**src/rtl/vga_display.sv**
```systemverilog
// Fixed-timing VGA scan-out engine: pulls RGB565 beats from an Avalon-ST frame stream
// and restarts the frame reader once per frame through an Avalon-MM CSR write.

package vga_pkg;
   localparam int unsigned MM_CSR_ADDR_WIDTH = 4;
   localparam int unsigned MM_CSR_DATA_WIDTH = 32;
   localparam int unsigned DISPLAY_CDEPTH    = 4;

   typedef enum logic [1:0] {
      ST_RESTART = 2'd0,
      ST_RUN     = 2'd1,
      ST_DRAIN   = 2'd2
   } state_t;

   typedef struct packed {
      logic [DISPLAY_CDEPTH-1:0] r;
      logic [DISPLAY_CDEPTH-1:0] g;
      logic [DISPLAY_CDEPTH-1:0] b;
   } rgb_t;
endpackage

module vga_display
   import vga_pkg::*;
#(
   parameter int unsigned ST_DATA_WIDTH = 16,
   parameter int unsigned H_ACTIVE      = 640,
   parameter int unsigned H_FRONT       = 16,
   parameter int unsigned H_SYNC        = 96,
   parameter int unsigned H_BACK        = 48,
   parameter int unsigned V_ACTIVE      = 480,
   parameter int unsigned V_FRONT       = 10,
   parameter int unsigned V_SYNC        = 2,
   parameter int unsigned V_BACK        = 33
) (
   input  logic                         clk,
   input  logic                         reset,
   output logic                         st_ready,
   input  logic [ST_DATA_WIDTH-1:0]     st_data,
   input  logic                         st_startofpacket,
   input  logic                         st_endofpacket,
   input  logic                         st_valid,
   output logic                         mm_csr_write,
   output logic [MM_CSR_ADDR_WIDTH-1:0] mm_csr_address,
   output logic [MM_CSR_DATA_WIDTH-1:0] mm_csr_writedata,
   input  logic                         mm_csr_waitrequest,
   output logic                         vga_hs_out,
   output logic                         vga_vs_out,
   output logic [DISPLAY_CDEPTH-1:0]    vga_r,
   output logic [DISPLAY_CDEPTH-1:0]    vga_g,
   output logic [DISPLAY_CDEPTH-1:0]    vga_b
);

   localparam int unsigned H_TOTAL    = H_ACTIVE + H_FRONT + H_SYNC + H_BACK;
   localparam int unsigned V_TOTAL    = V_ACTIVE + V_FRONT + V_SYNC + V_BACK;
   localparam int unsigned HW         = $clog2(H_TOTAL);
   localparam int unsigned VW         = $clog2(V_TOTAL);
   localparam int unsigned H_SYNC_BEG = H_ACTIVE + H_FRONT;
   localparam int unsigned H_SYNC_END = H_SYNC_BEG + H_SYNC;
   localparam int unsigned V_SYNC_BEG = V_ACTIVE + V_FRONT;
   localparam int unsigned V_SYNC_END = V_SYNC_BEG + V_SYNC;

   state_t                       r_state;
   state_t                       w_state_nxt;
   logic                         r_init;
   logic                         w_init_nxt;
   logic [HW-1:0]                r_h;
   logic [HW-1:0]                w_h_nxt;
   logic [VW-1:0]                r_v;
   logic [VW-1:0]                w_v_nxt;
   logic                         r_ready;
   logic                         w_ready_nxt;
   logic                         r_write;
   logic                         w_write_nxt;
   logic [MM_CSR_DATA_WIDTH-1:0] r_wdata;
   logic [MM_CSR_DATA_WIDTH-1:0] w_wdata_nxt;
   logic                         r_hs;
   logic                         r_vs;
   rgb_t                         r_rgb;
   rgb_t                         w_rgb_nxt;
   logic                         w_accept;
   logic                         w_beat;
   logic                         w_hsync;
   logic                         w_vsync;
   logic                         w_unused;

   // SOP is not used for alignment; the low colour bits are truncated away.
   assign w_unused = ^{st_startofpacket, st_data};

   assign w_accept = r_write && !mm_csr_waitrequest;
   assign w_beat   = r_ready && st_valid;
   assign w_hsync  = (r_h >= HW'(H_SYNC_BEG)) && (r_h < HW'(H_SYNC_END));
   assign w_vsync  = (r_v >= VW'(V_SYNC_BEG)) && (r_v < VW'(V_SYNC_END));

   // Next-state, counter and registered-output logic.
   always_comb begin
      w_state_nxt = r_state;
      w_init_nxt  = r_init;
      w_h_nxt     = r_h;
      w_v_nxt     = r_v;
      w_wdata_nxt = r_wdata;
      w_rgb_nxt   = '0;

      // Counters are frozen only during the restart that follows reset.
      if (!(r_state == ST_RESTART && r_init)) begin
         if (r_h == HW'(H_TOTAL - 1)) begin
            w_h_nxt = '0;
            w_v_nxt = (r_v == VW'(V_TOTAL - 1)) ? '0 : r_v + VW'(1);
         end else begin
            w_h_nxt = r_h + HW'(1);
         end
      end

      case (r_state)
         ST_RESTART: begin
            if (w_accept) begin
               w_state_nxt = ST_RUN;
               w_init_nxt  = 1'b0;
            end
         end
         ST_RUN: begin
            if (w_h_nxt == '0 && w_v_nxt == VW'(V_ACTIVE)) begin
               w_state_nxt = ST_DRAIN;
            end
         end
         ST_DRAIN: begin
            if (w_beat && st_endofpacket) begin
               w_state_nxt = ST_RESTART;
            end
         end
         default: w_state_nxt = ST_RESTART;
      endcase

      w_ready_nxt = (w_state_nxt == ST_DRAIN) ||
                    (w_state_nxt == ST_RUN && w_h_nxt < HW'(H_ACTIVE) && w_v_nxt < VW'(V_ACTIVE));
      w_write_nxt = (w_state_nxt == ST_RESTART);
      if (w_write_nxt) begin
         w_wdata_nxt = MM_CSR_DATA_WIDTH'(1);
      end

      // Ready in RUN implies the active region; drained beats are never shown.
      if (w_beat && r_state == ST_RUN) begin
         w_rgb_nxt.r = st_data[15 -: DISPLAY_CDEPTH];
         w_rgb_nxt.g = st_data[10 -: DISPLAY_CDEPTH];
         w_rgb_nxt.b = st_data[4 -: DISPLAY_CDEPTH];
      end
   end

   always_ff @(posedge clk) begin
      if (reset) begin
         r_state <= ST_RESTART;
         r_init  <= 1'b1;
         r_h     <= '0;
         r_v     <= '0;
         r_ready <= 1'b0;
         r_write <= 1'b0;
         r_wdata <= '0;
         r_hs    <= 1'b1;
         r_vs    <= 1'b1;
         r_rgb   <= '0;
      end else begin
         r_state <= w_state_nxt;
         r_init  <= w_init_nxt;
         r_h     <= w_h_nxt;
         r_v     <= w_v_nxt;
         r_ready <= w_ready_nxt;
         r_write <= w_write_nxt;
         r_wdata <= w_wdata_nxt;
         r_hs    <= !w_hsync;
         r_vs    <= !w_vsync;
         r_rgb   <= w_rgb_nxt;
      end
   end

   assign st_ready         = r_ready;
   assign mm_csr_write     = r_write;
   assign mm_csr_address   = '0;
   assign mm_csr_writedata = r_wdata;
   assign vga_hs_out       = r_hs;
   assign vga_vs_out       = r_vs;
   assign vga_r            = r_rgb.r;
   assign vga_g            = r_rgb.g;
   assign vga_b            = r_rgb.b;

endmodule

```
**config.mk**
```make
export PLATFORM = ihp-sg13g2
export DESIGN_NAME = vga_display
export DESIGN_NICKNAME = d
export VERILOG_FILES = /design/src/rtl/vga_display.sv
export SDC_FILE = /design/constraint.sdc
export NUM_CORES = 1
export LEC_CHECK = 0
export BUFFER_PORTS_ARGS = -buffer_cell sg13g2_buf_2
export CAP_MARGIN = 5
export CELL_PAD_IN_SITES_DETAIL_PLACEMENT = 1
export CELL_PAD_IN_SITES_GLOBAL_PLACEMENT = 1
export CORE_ASPECT_RATIO = 0.7
export CORE_MARGIN = 20
export CORE_UTILIZATION = 36
export DETAILED_ROUTE_END_ITERATION = 12
export PLACE_DENSITY_LB_ADDON = 0.1
export SETUP_SLACK_MARGIN = 0.5
export SLEW_MARGIN = 20
export SYNTH_ARGS = -nofsm -noshare
export SYNTH_HDL_FRONTEND = slang
export SYNTH_SLANG_ARGS = --single-unit
```
**constraint.sdc**
```tcl
create_clock -name clk -period 1.6 [get_ports clk]
set_input_delay 0.08 -clock clk [delete_from_list [all_inputs] [get_ports clk]]
set_output_delay 0.08 -clock clk [all_outputs]
set_load 0.01 [all_outputs]
```
==> results.yml, run 1 <==
synth:
  ys_seq_area_share_pct: 51.75
  avgSynthCellArea_um2: 15.98
  yosys_warnings: 1
  synth_cells: 237
  dominantRegCellSynth: "dfrbpq_1"
  synth_seq_cells: 40
  syn-cell-area_mm2: 0.003787
  synth_cell_types: 34
global_routing:
  overflow: 0
  grt_pass1_vias: 1931
  grt_pass1_wl_mm: 12.57
  grt_use_total_pct: 5.464
  antenna_found_initial: 0
  top_usage_layer: "Metal2"
  grt_max_degree: 9
  grtUsagemetal4_pct: 0
  grt_util_metal2_pct: 13.06
  use_metal3_pct: 9.237
clocking:
  cts_sinks: 40
  htreeDepth: 3
  cts_buffer_depth: 2
  insertion_delay_ps: 230
  clkTransAtPathRegs_ps: 50
  cts_root_buffer: "buf_4"
  cts_tree: "built"
  cts_buffers: 9
power:
  p_total_w: 0.001943
  vdd_ir_drop_max_mv: 5.159
  p_leak_nw: 265.0
  powerDensity_mw_per_mm2: 374.5
route:
  routed-via-count: 1786
  final_antenna_net_count: 0
  wl_per_cell_um: 21.68
  drc: 0
  first_pass_iters: 4
  drt_iter0_drc: 67
  vias_per_cell: 4.750
  routed_wl_mm: 8.152
die:
  rows: 21
  fp.dieW_um: 162.6
  core-area_mm2: 0.009716
  initial_core_util_pct: 38.97
  die_area_mm2: 0.02045
  die_h_um: 125.8
  ios: 74
  n_tap_cell: 0
setup_path:
  arrival_ps: 1510
  startpoint_type: "register"
  crit_buf_inv: 2
  crit_type: "reg -> reg"
  cpPeakStageDelay_ps: 200
  crit_fanout: 3
  cp_top_family: "simple AND/OR/NAND/NOR gates"
  cp_slowest_cell: "dfrbpq_2"
  critical_path.endpoint_type: "register"
  worst_ep_required_time_ps: 1710
  worstPathCellList: "nand4_1, a21o_1, buf_2, nor2_2, nand2_2, a22oi_1, buf_1, and4_1, a21oi_1"
timing:
  setup_viol: 0
  setup_tns_ps: 0
  skew_ps: 8.859
  finalMaxSlewViolations: 0
  rsz0062_at_grt: "true"
  period_share_pct: 87.30
  max_freq_mhz: 715.9
  finalCriticalPeriod_ps: 1397
  hold_viol: 0
  slew-limit-headroom_pct: 88.25
  tightest_slew_ps: 294.6
  drv_fanout: 0
placement:
  place.port_buffers: 33
  place_inst: 316
  gp_congestion: 0.5405
  dp_hpwl_mm: 6.002
finish:
  syn2layout_area_growth_pct: 37.04
  antenna_cells: 0
  fin_nets: 395
  fillers: 712
  layout.cells.non_filler: 376
  layout-drive-gt1-share_pct: 23.14
outcome:
  outcome: "complete, no violations"
run:
  maxCapViolCount: 0
worst_hold_path:
  hold_class: "in -> reg"
==> worst register-to-register path: stages, from the launching register on <==
cell and delay, ps:
dfrbpq_2 200, nand4_1 170, a21o_1 170, buf_2 100, nor2_2 100, nand2_2 70
a22oi_1 150, buf_1 110, and4_1 150, a21oi_1 60
==> cells in the mapped netlist, drive strengths merged (4+ instances only) <==
cell type | count | area, µm²
nor2 | 32 | 243.1
o21ai | 8 | 72.58
nand3 | 9 | 81.65
dfrbpq | 40 | 1960
nand4 | 10 | 108.9
nand2 | 12 | 87.09
xnor2 | 4 | 58.06
and2 | 15 | 137.9
nand2b | 5 | 45.36
and4 | 4 | 59.88
inv | 4 | 21.77
a21oi | 12 | 114.3
nor4 | 4 | 43.55
buf | 42 | 308.4
nor2b | 6 | 58.06
xor2 | 9 | 130.6
nor3 | 5 | 59.88
==> state kept, by name, indices dropped and copies added, names as in the netlist <==
name              cells
r_h                  10
mm_csr_write          1
r_v                  10
vga_r                 4
st_ready              1
r_init                1
vga_g                 4
vga_hs_out            1
vga_vs_out            1
vga_b                 4
r_state               2
mm_csr_writedata      1
==> cell type report <==
class	count	area, µm²	area share [%]
Clock buffer	14	166.9	3.217
Inverter	4	21.77	0.4196
Multi-Input combinational cell	149	1548	29.83
Sequential cell	40	1970	37.97
Tie cell	75	544.3	10.49
Timing Repair Buffer	94	938.0	18.08
==> layer usage <==
metal   part of all wire, %  wire length [µm]  vias up
Metal1                    -                 -      993
Metal5                    0                 0        -
Metal3                   46              3720       18
Metal4                 0.74                60        0
Metal2                   54              4372      775
==> worst paths after layout <==
| check | startpoint | to | slack (ps) | cells past startpoint |
|---|---|---|---|---|
| max | r_h[2]$_SDFF_PP0_ | r_state[0]$_SDFF_PP0_ | 200 | 9 |
| min | reset | r_h[9]$_SDFF_PP0_ | 30 | 2 |
| max reg2reg | r_h[2]$_SDFF_PP0_ | r_state[0]$_SDFF_PP0_ | 200 | 9 |
| min reg2reg | mm_csr_writedata[0]$_SDFFE_PP0P_ | mm_csr_writedata[0]$_SDFFE_PP0P_ | 300 | 2 |
==> cell usage in the layout (no fill, tap or decap), types with 5 or more instances in the layout <==
master,n
a21oi_1,8
buf_4,9
tielo,35
buf_2,45
nand2_2,5
xor2_1,9
dlygate4sd3_1,12
o21ai_1,8
nor2b_1,5
nand4_1,10
buf_1,38
nor2_1,27
nand3_1,9
nand2_1,7
dfrbpq_2,6
nand2b_1,5
and2_1,13
nor2_2,5
dfrbpq_1,34
tiehi,40
==> repair_timing <==
| item | 4_1_cts | 5_1_grt |
|---|---|---|
| pin swaps | 13 | 13 |
| hold endpoints to repair | 11 | 1 |
| setup buffers | 23 | 11 |
| hold buffers | 11 | 1 |
| setup endpoints to repair | 17 | 27 |
| gates resized for setup | 19 | 15 |
==> metrics by stage <==
| stage | hold WS [ps] | utilization (%) | instance area (µm²) | worst slack, ps |
|---|---|---|---|---|
| 6_report | 30.18 | 53.41 | 5189 | 203.2 |
| 3_5_place_dp | 232.2 | 45.56 | 4427 | 154.2 |
| 5_1_grt | 19.54 | 53.41 | 5189 | 50.72 |
| 3_3_place_gp | 230.5 | 45.56 | 4427 | 177.9 |
| 4_1_cts | 1.470 | 51.67 | 5020 | 235.9 |
| 2_1_floorplan | 166.5 | - | 4327 | 311.3 |
==> where the power goes <==
group / internal (W) / switching, W
registers: 0.00136 / 0.00000666
clock network: 0.000241 / 0.000233
logic: 0.0000422 / 0.0000608
==> cells by family after synthesis <==
group / count (synthesis) / share of synthesized area (%)
buffers and inverters: 46 / 8.721
XOR/XNOR: 13 / 4.983
AO/OA/AOI/OAI: 26 / 6.801
multiplexers: 2 / 1.006
flip-flops: 40 / 51.75
other: 2 / 0.3833
AND/OR/NAND/NOR: 108 / 26.35
(Power assumes the default switching activity.)
==> run 2: changes to the inputs <==
--- a/config.mk
+++ b/config.mk
@@ -13,6 +13,7 @@
 export CORE_MARGIN = 20
 export CORE_UTILIZATION = 36
 export DETAILED_ROUTE_END_ITERATION = 12
+export MAX_ROUTING_LAYER = Metal4
 export PLACE_DENSITY_LB_ADDON = 0.1
 export SETUP_SLACK_MARGIN = 0.5
 export SLEW_MARGIN = 20
==> run 2 against run 1 <==
Against the previous run: first-iteration DRC count grew 6.0%; via count shrank 0.90%; global-route usage grew 2.2 points; clock skew is essentially flat; register-to-register slack is essentially flat; non-clock buffer count is the same; worst setup slack lost 13 ps; count of clock-buffer cells in the layout is the same; clock power is essentially flat; largest cell class unchanged.
==> results.yml, run 2 (synthesis gave the netlist of run 1 again) <==
outcome:
  outcome: "complete, no violations"
power:
  vdd_ir_drop_max_mv: 5.156
  powerDensity_mw_per_mm2: 374.8
  p_leak_nw: 265.0
placement:
  gp_congestion: 0.6722
  placed_area_mm2: 0.004427
  dp_hpwl_mm: 6.002
  place.port_buffers: 33
  place_inst: 316
setup_path:
  startpoint_type: "register"
  arrival_ps: 1500
  critical_path.endpoint_type: "register"
  crit_fanout: 3
  ff2ff_setup_slack_ps: 190
  crit_type: "reg -> reg"
  r2r.worst_path.cells: 8
  worst_ep_required_time_ps: 1690
  worstReg2RegEnd: "st_ready$_SDFF_PP0_"
  r2r_start: "r_h[2]$_SDFF_PP0_"
clocking:
  cts_sinks: 40
  clkTransAtPathRegs_ps: 50
  cts_tree: "built"
  cts_buffer_depth: 2
  htreeDepth: 3
  insertion_delay_ps: 230
  cts_buffers: 9
  cts_root_buffer: "buf_4"
finish:
  fillers: 712
  layout_common_cells: "45 x buf_2, 40 x tiehi, 38 x buf_1"
  final_common_cell: "buf_2"
  antenna_cells: 0
  layout-drive-gt1-share_pct: 23.14
  layout.cells.non_filler: 376
  top_regs: "r_h (10), r_v (10)"
  syn2layout_area_growth_pct: 37.04
  ff_latch_area_mm2: 0.001970
  multi_input_area_mm2: 0.001548
  fin_nets: 395
  fin_area_mm2: 0.005189
timing:
  finalMaxSlewViolations: 0
  tightest_slew_ps: 286.2
  drv_fanout: 0
  finalCriticalPeriod_ps: 1409
  slew-limit-headroom_pct: 88.59
  max_freq_mhz: 709.5
  period_share_pct: 88.09
  hold_viol: 0
  setup_tns_ps: 0
  skew_ps: 9.099
  setup_viol: 0
  rsz0062_at_grt: "true"
global_routing:
  grt_max_degree: 9
  antenna_found_initial: 0
  overflow: 0
  grt_pass1_wl_mm: 12.62
  grt_use_total_pct: 7.648
  grt_pass1_vias: 1940
die:
  die_area_mm2: 0.02045
  n_tap_cell: 0
  initial_core_util_pct: 38.97
  core-area_mm2: 0.009716
  die_h_um: 125.8
  rows: 21
  ios: 74
  fp.dieW_um: 162.6
route:
  vias_per_cell: 4.707
  drc: 0
  first_pass_iters: 4
  routed-via-count: 1770
  final_antenna_net_count: 0
  routed_wl_mm: 8.153
  wl_per_cell_um: 21.68
  drt_iter0_drc: 71
worst_hold_path:
  min_from: "reset"
  hold_depth: 2
  hold_class: "in -> reg"
  hold_end: "r_h[9]$_SDFF_PP0_"
run:
  maxCapViolCount: 0
## run 2: cell counts in the layout (fill, tap and decap cells not counted)
No cell type changed its count.
## run 2: how the worst max path moves through the flow
stage                      startpoint               endpoint  slack (ps)
floorplan           r_v[2]$_SDFF_PP0_  r_state[1]$_SDFF_PP0_         310
CTS                 r_h[3]$_SDFF_PP0_  r_state[1]$_SDFF_PP0_         240
global placement    r_v[4]$_SDFF_PP0_    st_ready$_SDFF_PP0_         180
global route        r_h[2]$_SDFF_PP0_  r_state[1]$_SDFF_PP0_          50
finish              r_h[2]$_SDFF_PP0_    st_ready$_SDFF_PP0_         190
detailed placement  r_h[2]$_SDFF_PP0_    st_ready$_SDFF_PP0_         150
## run 2: repair_timing
item	CTS	global route
endpoints found under the setup margin	17	27
gates resized for setup	19	15
hold endpoints to repair	11	1
pin swaps	13	13
hold buffers	11	1
setup buffers	23	11
## run 2: power by group
group / switching (W) / internal (W) / total [W]
Clock: 0.000235 / 0.000241 / 0.000476
Sequential: 0.00000661 / 0.00136 / 0.00137
Combinational: 0.0000609 / 0.0000422 / 0.000103
Total: 0.000302 / 0.00164 / 0.00194
## run 2: final cells by class
type | instances | share of cell area (%)
sequential | 40 | 37.97
multi-input combinational | 149 | 29.83
timing repair buffer | 94 | 18.08
tie | 75 | 10.49
clock buffer | 14 | 3.217
inverter | 4 | 0.4196
## run 2: routing by layer
layer,track usage [%],vias to the layer above,wire (µm),part of all wire (%)
Metal5,-,-,0,0
Metal3,9.340,14,3749,46
Metal2,13.08,763,4349,53
Metal1,-,993,-,-
Metal4,0,0,54,0.66
## run 2: per-stage QoR
| step | power (W) | setup slack [ps] | utilization [%] | hold slack (ps) |
|---|---|---|---|---|
| after global placement | 0.001457 | 177.9 | 45.56 | 230.5 |
| after CTS | 0.001954 | 235.9 | 51.67 | 1.470 |
| after detailed placement | 0.001458 | 154.2 | 45.56 | 232.2 |
| after floorplan | 0.001447 | 311.3 | - | 166.5 |
| final | 0.001945 | 190.6 | 53.41 | 31.35 |
| after global routing | 0.002018 | 49.53 | 53.41 | 16.67 |
## run 2: critical path, stage by stage (launching register included)
cell and delay, ps:
dfrbpq_2 200, nand4_1 170, a21o_1 170, buf_2 100, nor2_2 100, nand2_2 70, a22oi_1 150, nand4_1 190
a21oi_1 120
==> run 3: changes to the inputs <==
--- a/config.mk
+++ b/config.mk
@@ -11,7 +11,7 @@
 export CELL_PAD_IN_SITES_GLOBAL_PLACEMENT = 1
 export CORE_ASPECT_RATIO = 0.7
 export CORE_MARGIN = 20
-export CORE_UTILIZATION = 36
+export CORE_UTILIZATION = 40
 export DETAILED_ROUTE_END_ITERATION = 12
 export MAX_ROUTING_LAYER = Metal4
 export PLACE_DENSITY_LB_ADDON = 0.1
==> constraint.sdc (replaced) <==
create_clock -name clk -period 1.6 [get_ports clk]
set_input_delay 0.32 -clock clk [delete_from_list [all_inputs] [get_ports clk]]
set_output_delay 0.32 -clock clk [all_outputs]
set_load 0.01 [all_outputs]
==> run 3 against run 2 <==
Against the previous run: final area decreased by 3.4%; global-route usage increased by 1.1 points; worst setup slack lost 38 ps; via count grew 2.7%; combinational power fell by 13%; clock power barely moved; clock skew down 4.4 ps; first-iteration DRC count increased by 35%; sequential power barely moved; routed wire length grew 9.2%; flip-flop and latch count stayed put.
==> results.yml, run 3 (synthesis gave the netlist of run 1 again) <==
die:
  rows: 20
  n_tap_cell: 0
  fp.dieW_um: 156.3
  ios: 74
  die_h_um: 121.4
  die_area_mm2: 0.01897
  core-area_mm2: 0.008745
  initial_core_util_pct: 43.30
placement:
  dp_hpwl_mm: 6.234
  place.port_buffers: 33
  dp_slack_ps: 124.0
  gp_congestion: 0.6826
power:
  clock_power_share_pct: 24.6
  power.internal_w: 0.001628
  switching_share_pct: 15.64
  vdd_ir_drop_max_mv: 5.087
  p_seq_share_pct: 70.8
  p_sw_w: 0.0003017
  p_leak_nw: 216.5
  combinationalPowerShare_pct: 4.6
  powerDensity_mw_per_mm2: 385.1
clocking:
  insertion_delay_ps: 230
  cts_buffer_depth: 2
  cts_buffers: 9
  cts_root_buffer: "buf_4"
  clkTransAtPathRegs_ps: 50
  cts_sinks: 40
  cts_tree: "built"
  htreeDepth: 3
global_routing:
  grt_use_total_pct: 8.722
  grt_max_degree: 9
  overflow: 0
  grt_pass1_wl_mm: 12.81
  grt_pass1_vias: 1906
  antenna_found_initial: 0
timing:
  rsz0062_at_grt: "true"
  setup_viol: 0
  setup_tns_ps: 0
  tightest_slew_ps: 230.8
  slew-limit-headroom_pct: 90.79
  finalMaxSlewViolations: 0
  drv_fanout: 0
  finalCriticalPeriod_ps: 1447
  layout_setup_ws_ps: 153.0
  max_freq_mhz: 691.1
  period_share_pct: 90.44
  skew_ps: 4.722
  hold_viol: 0
route:
  first_pass_iters: 4
  final_antenna_net_count: 0
  drt_iter0_drc: 96
  routed_wl_mm: 8.900
  vias_per_cell: 4.924
  drc: 0
  wl_per_cell_um: 24.12
  routed-via-count: 1817
finish:
  multi_input_area_mm2: 0.001553
  ff_latch_area_mm2: 0.001980
  layout-drive-gt1-share_pct: 25.75
  fin_nets: 388
  antenna_cells: 0
  fin_util_pct: 57.30
  top_regs: "r_h (10), r_v (10)"
  fillers: 626
  syn2layout_area_growth_pct: 32.34
  layout_common_cells: "45 x buf_1, 45 x buf_2, 40 x tiehi"
setup_path:
  arrival_ps: 1550
  cpPeakStageDelay_ps: 220
  worstPathCellList: "and2_2, nand4_1, nor3_2, mux2_1, a21oi_2, buf_1, and4_1, a21oi_1"
  crit_end: "r_state[0]$_SDFF_PP0_"
  crit_type: "reg -> reg"
  crit_buf_inv: 1
  cp_slowest_cell: "dfrbpq_1"
  r2r.worst_path.cells: 8
  critical_path.endpoint_type: "register"
  cp_top_family: "simple AND/OR/NAND/NOR gates"
  ff2ff_setup_slack_ps: 150
  r2r_start: "r_v[3]$_SDFF_PP0_"
  crit_fanout: 4
  cp-startpoint: "r_v[3]$_SDFF_PP0_"
  worst_ep_required_time_ps: 1710
  startpoint_type: "register"
  path_depth: 8
  worstReg2RegEnd: "r_state[0]$_SDFF_PP0_"
worst_hold_path:
  hold_class: "in -> reg"
run:
  maxCapViolCount: 0
outcome:
  outcome: "complete, no violations"
[run 3: cell types whose count changed in the layout (fill, tap and decap cells not counted), moves of 2 or more]
cell | previous run | this run
buf_8 | 4 | 2
nor2_1 | 27 | 25
dfrbpq_1 | 34 | 29
dlygate4sd3_1 | 12 | 0
buf_1 | 38 | 45
dfrbpq_2 | 6 | 11
nor2_2 | 5 | 7
[run 3: power by group through the flow]
stage | combinational, W | sequential (W) | clock, W
after global placement | 0.0000767 | 0.00138 | 0
final | 0.0000894 | 0.00137 | 0.000475
after global routing | 0.000101 | 0.00136 | 0.000530
after detailed placement | 0.0000785 | 0.00138 | 0
after floorplan | 0.0000651 | 0.00138 | 0
after CTS | 0.0000822 | 0.00136 | 0.000493
[run 3: what timing repair did]
| action | in CTS | in global routing |
|---|---|---|
| resized for setup | 17 | 23 |
| hold buffers | 0 | 0 |
| endpoints found under the setup margin | 18 | 21 |
| setup buffers | 26 | 15 |
| pin swaps | 14 | 9 |
[run 3: through the flow]
stage	std cells	area, µm²	hold WS [ps]	total power, W
after floorplan	310	4327	276.9	0.001447
after global placement	314	4413	285.7	0.001457
after detailed placement	314	4413	301.9	0.001460
after CTS	354	4808	220.6	0.001940
after global routing	369	5011	203.2	0.001996
final	369	5011	235.5	0.001930
[run 3: worst min-delay path by stage]
stage                                     startpoint                          endpoint  slack (ps)  cells past startpoint
finish                                    st_data[7]               vga_g[0]$_SDFF_PP0_         240                      2
global route                             st_data[10]               vga_g[3]$_SDFF_PP0_         200                      2
CTS                                       st_data[2]               vga_b[1]$_SDFF_PP0_         220                      2
detailed placement  mm_csr_writedata[0]$_SDFFE_PP0P_  mm_csr_writedata[0]$_SDFFE_PP0P_         300                      2
global placement    mm_csr_writedata[0]$_SDFFE_PP0P_  mm_csr_writedata[0]$_SDFFE_PP0P_         290                      2
floorplan                          r_v[3]$_SDFF_PP0_             vga_vs_out$_SDFF_PP1_         280                      1
[run 3: cell type report]
type	count	area share [%]
Tie cell	75	10.86
Multi-Input combinational cell	149	30.99
Clock buffer	14	3.331
Timing Repair Buffer	87	14.88
Sequential cell	40	39.50
Inverter	4	0.4345
[run 3: layer usage]
layer / up-vias / routed length [µm] / track usage, %
Metal1: 981 / - / -
Metal2: 804 / 4840 / 15.59
Metal3: 32 / 3898 / 10.10
Metal4: 0 / 161 / 0
Metal5: - / 0 / -
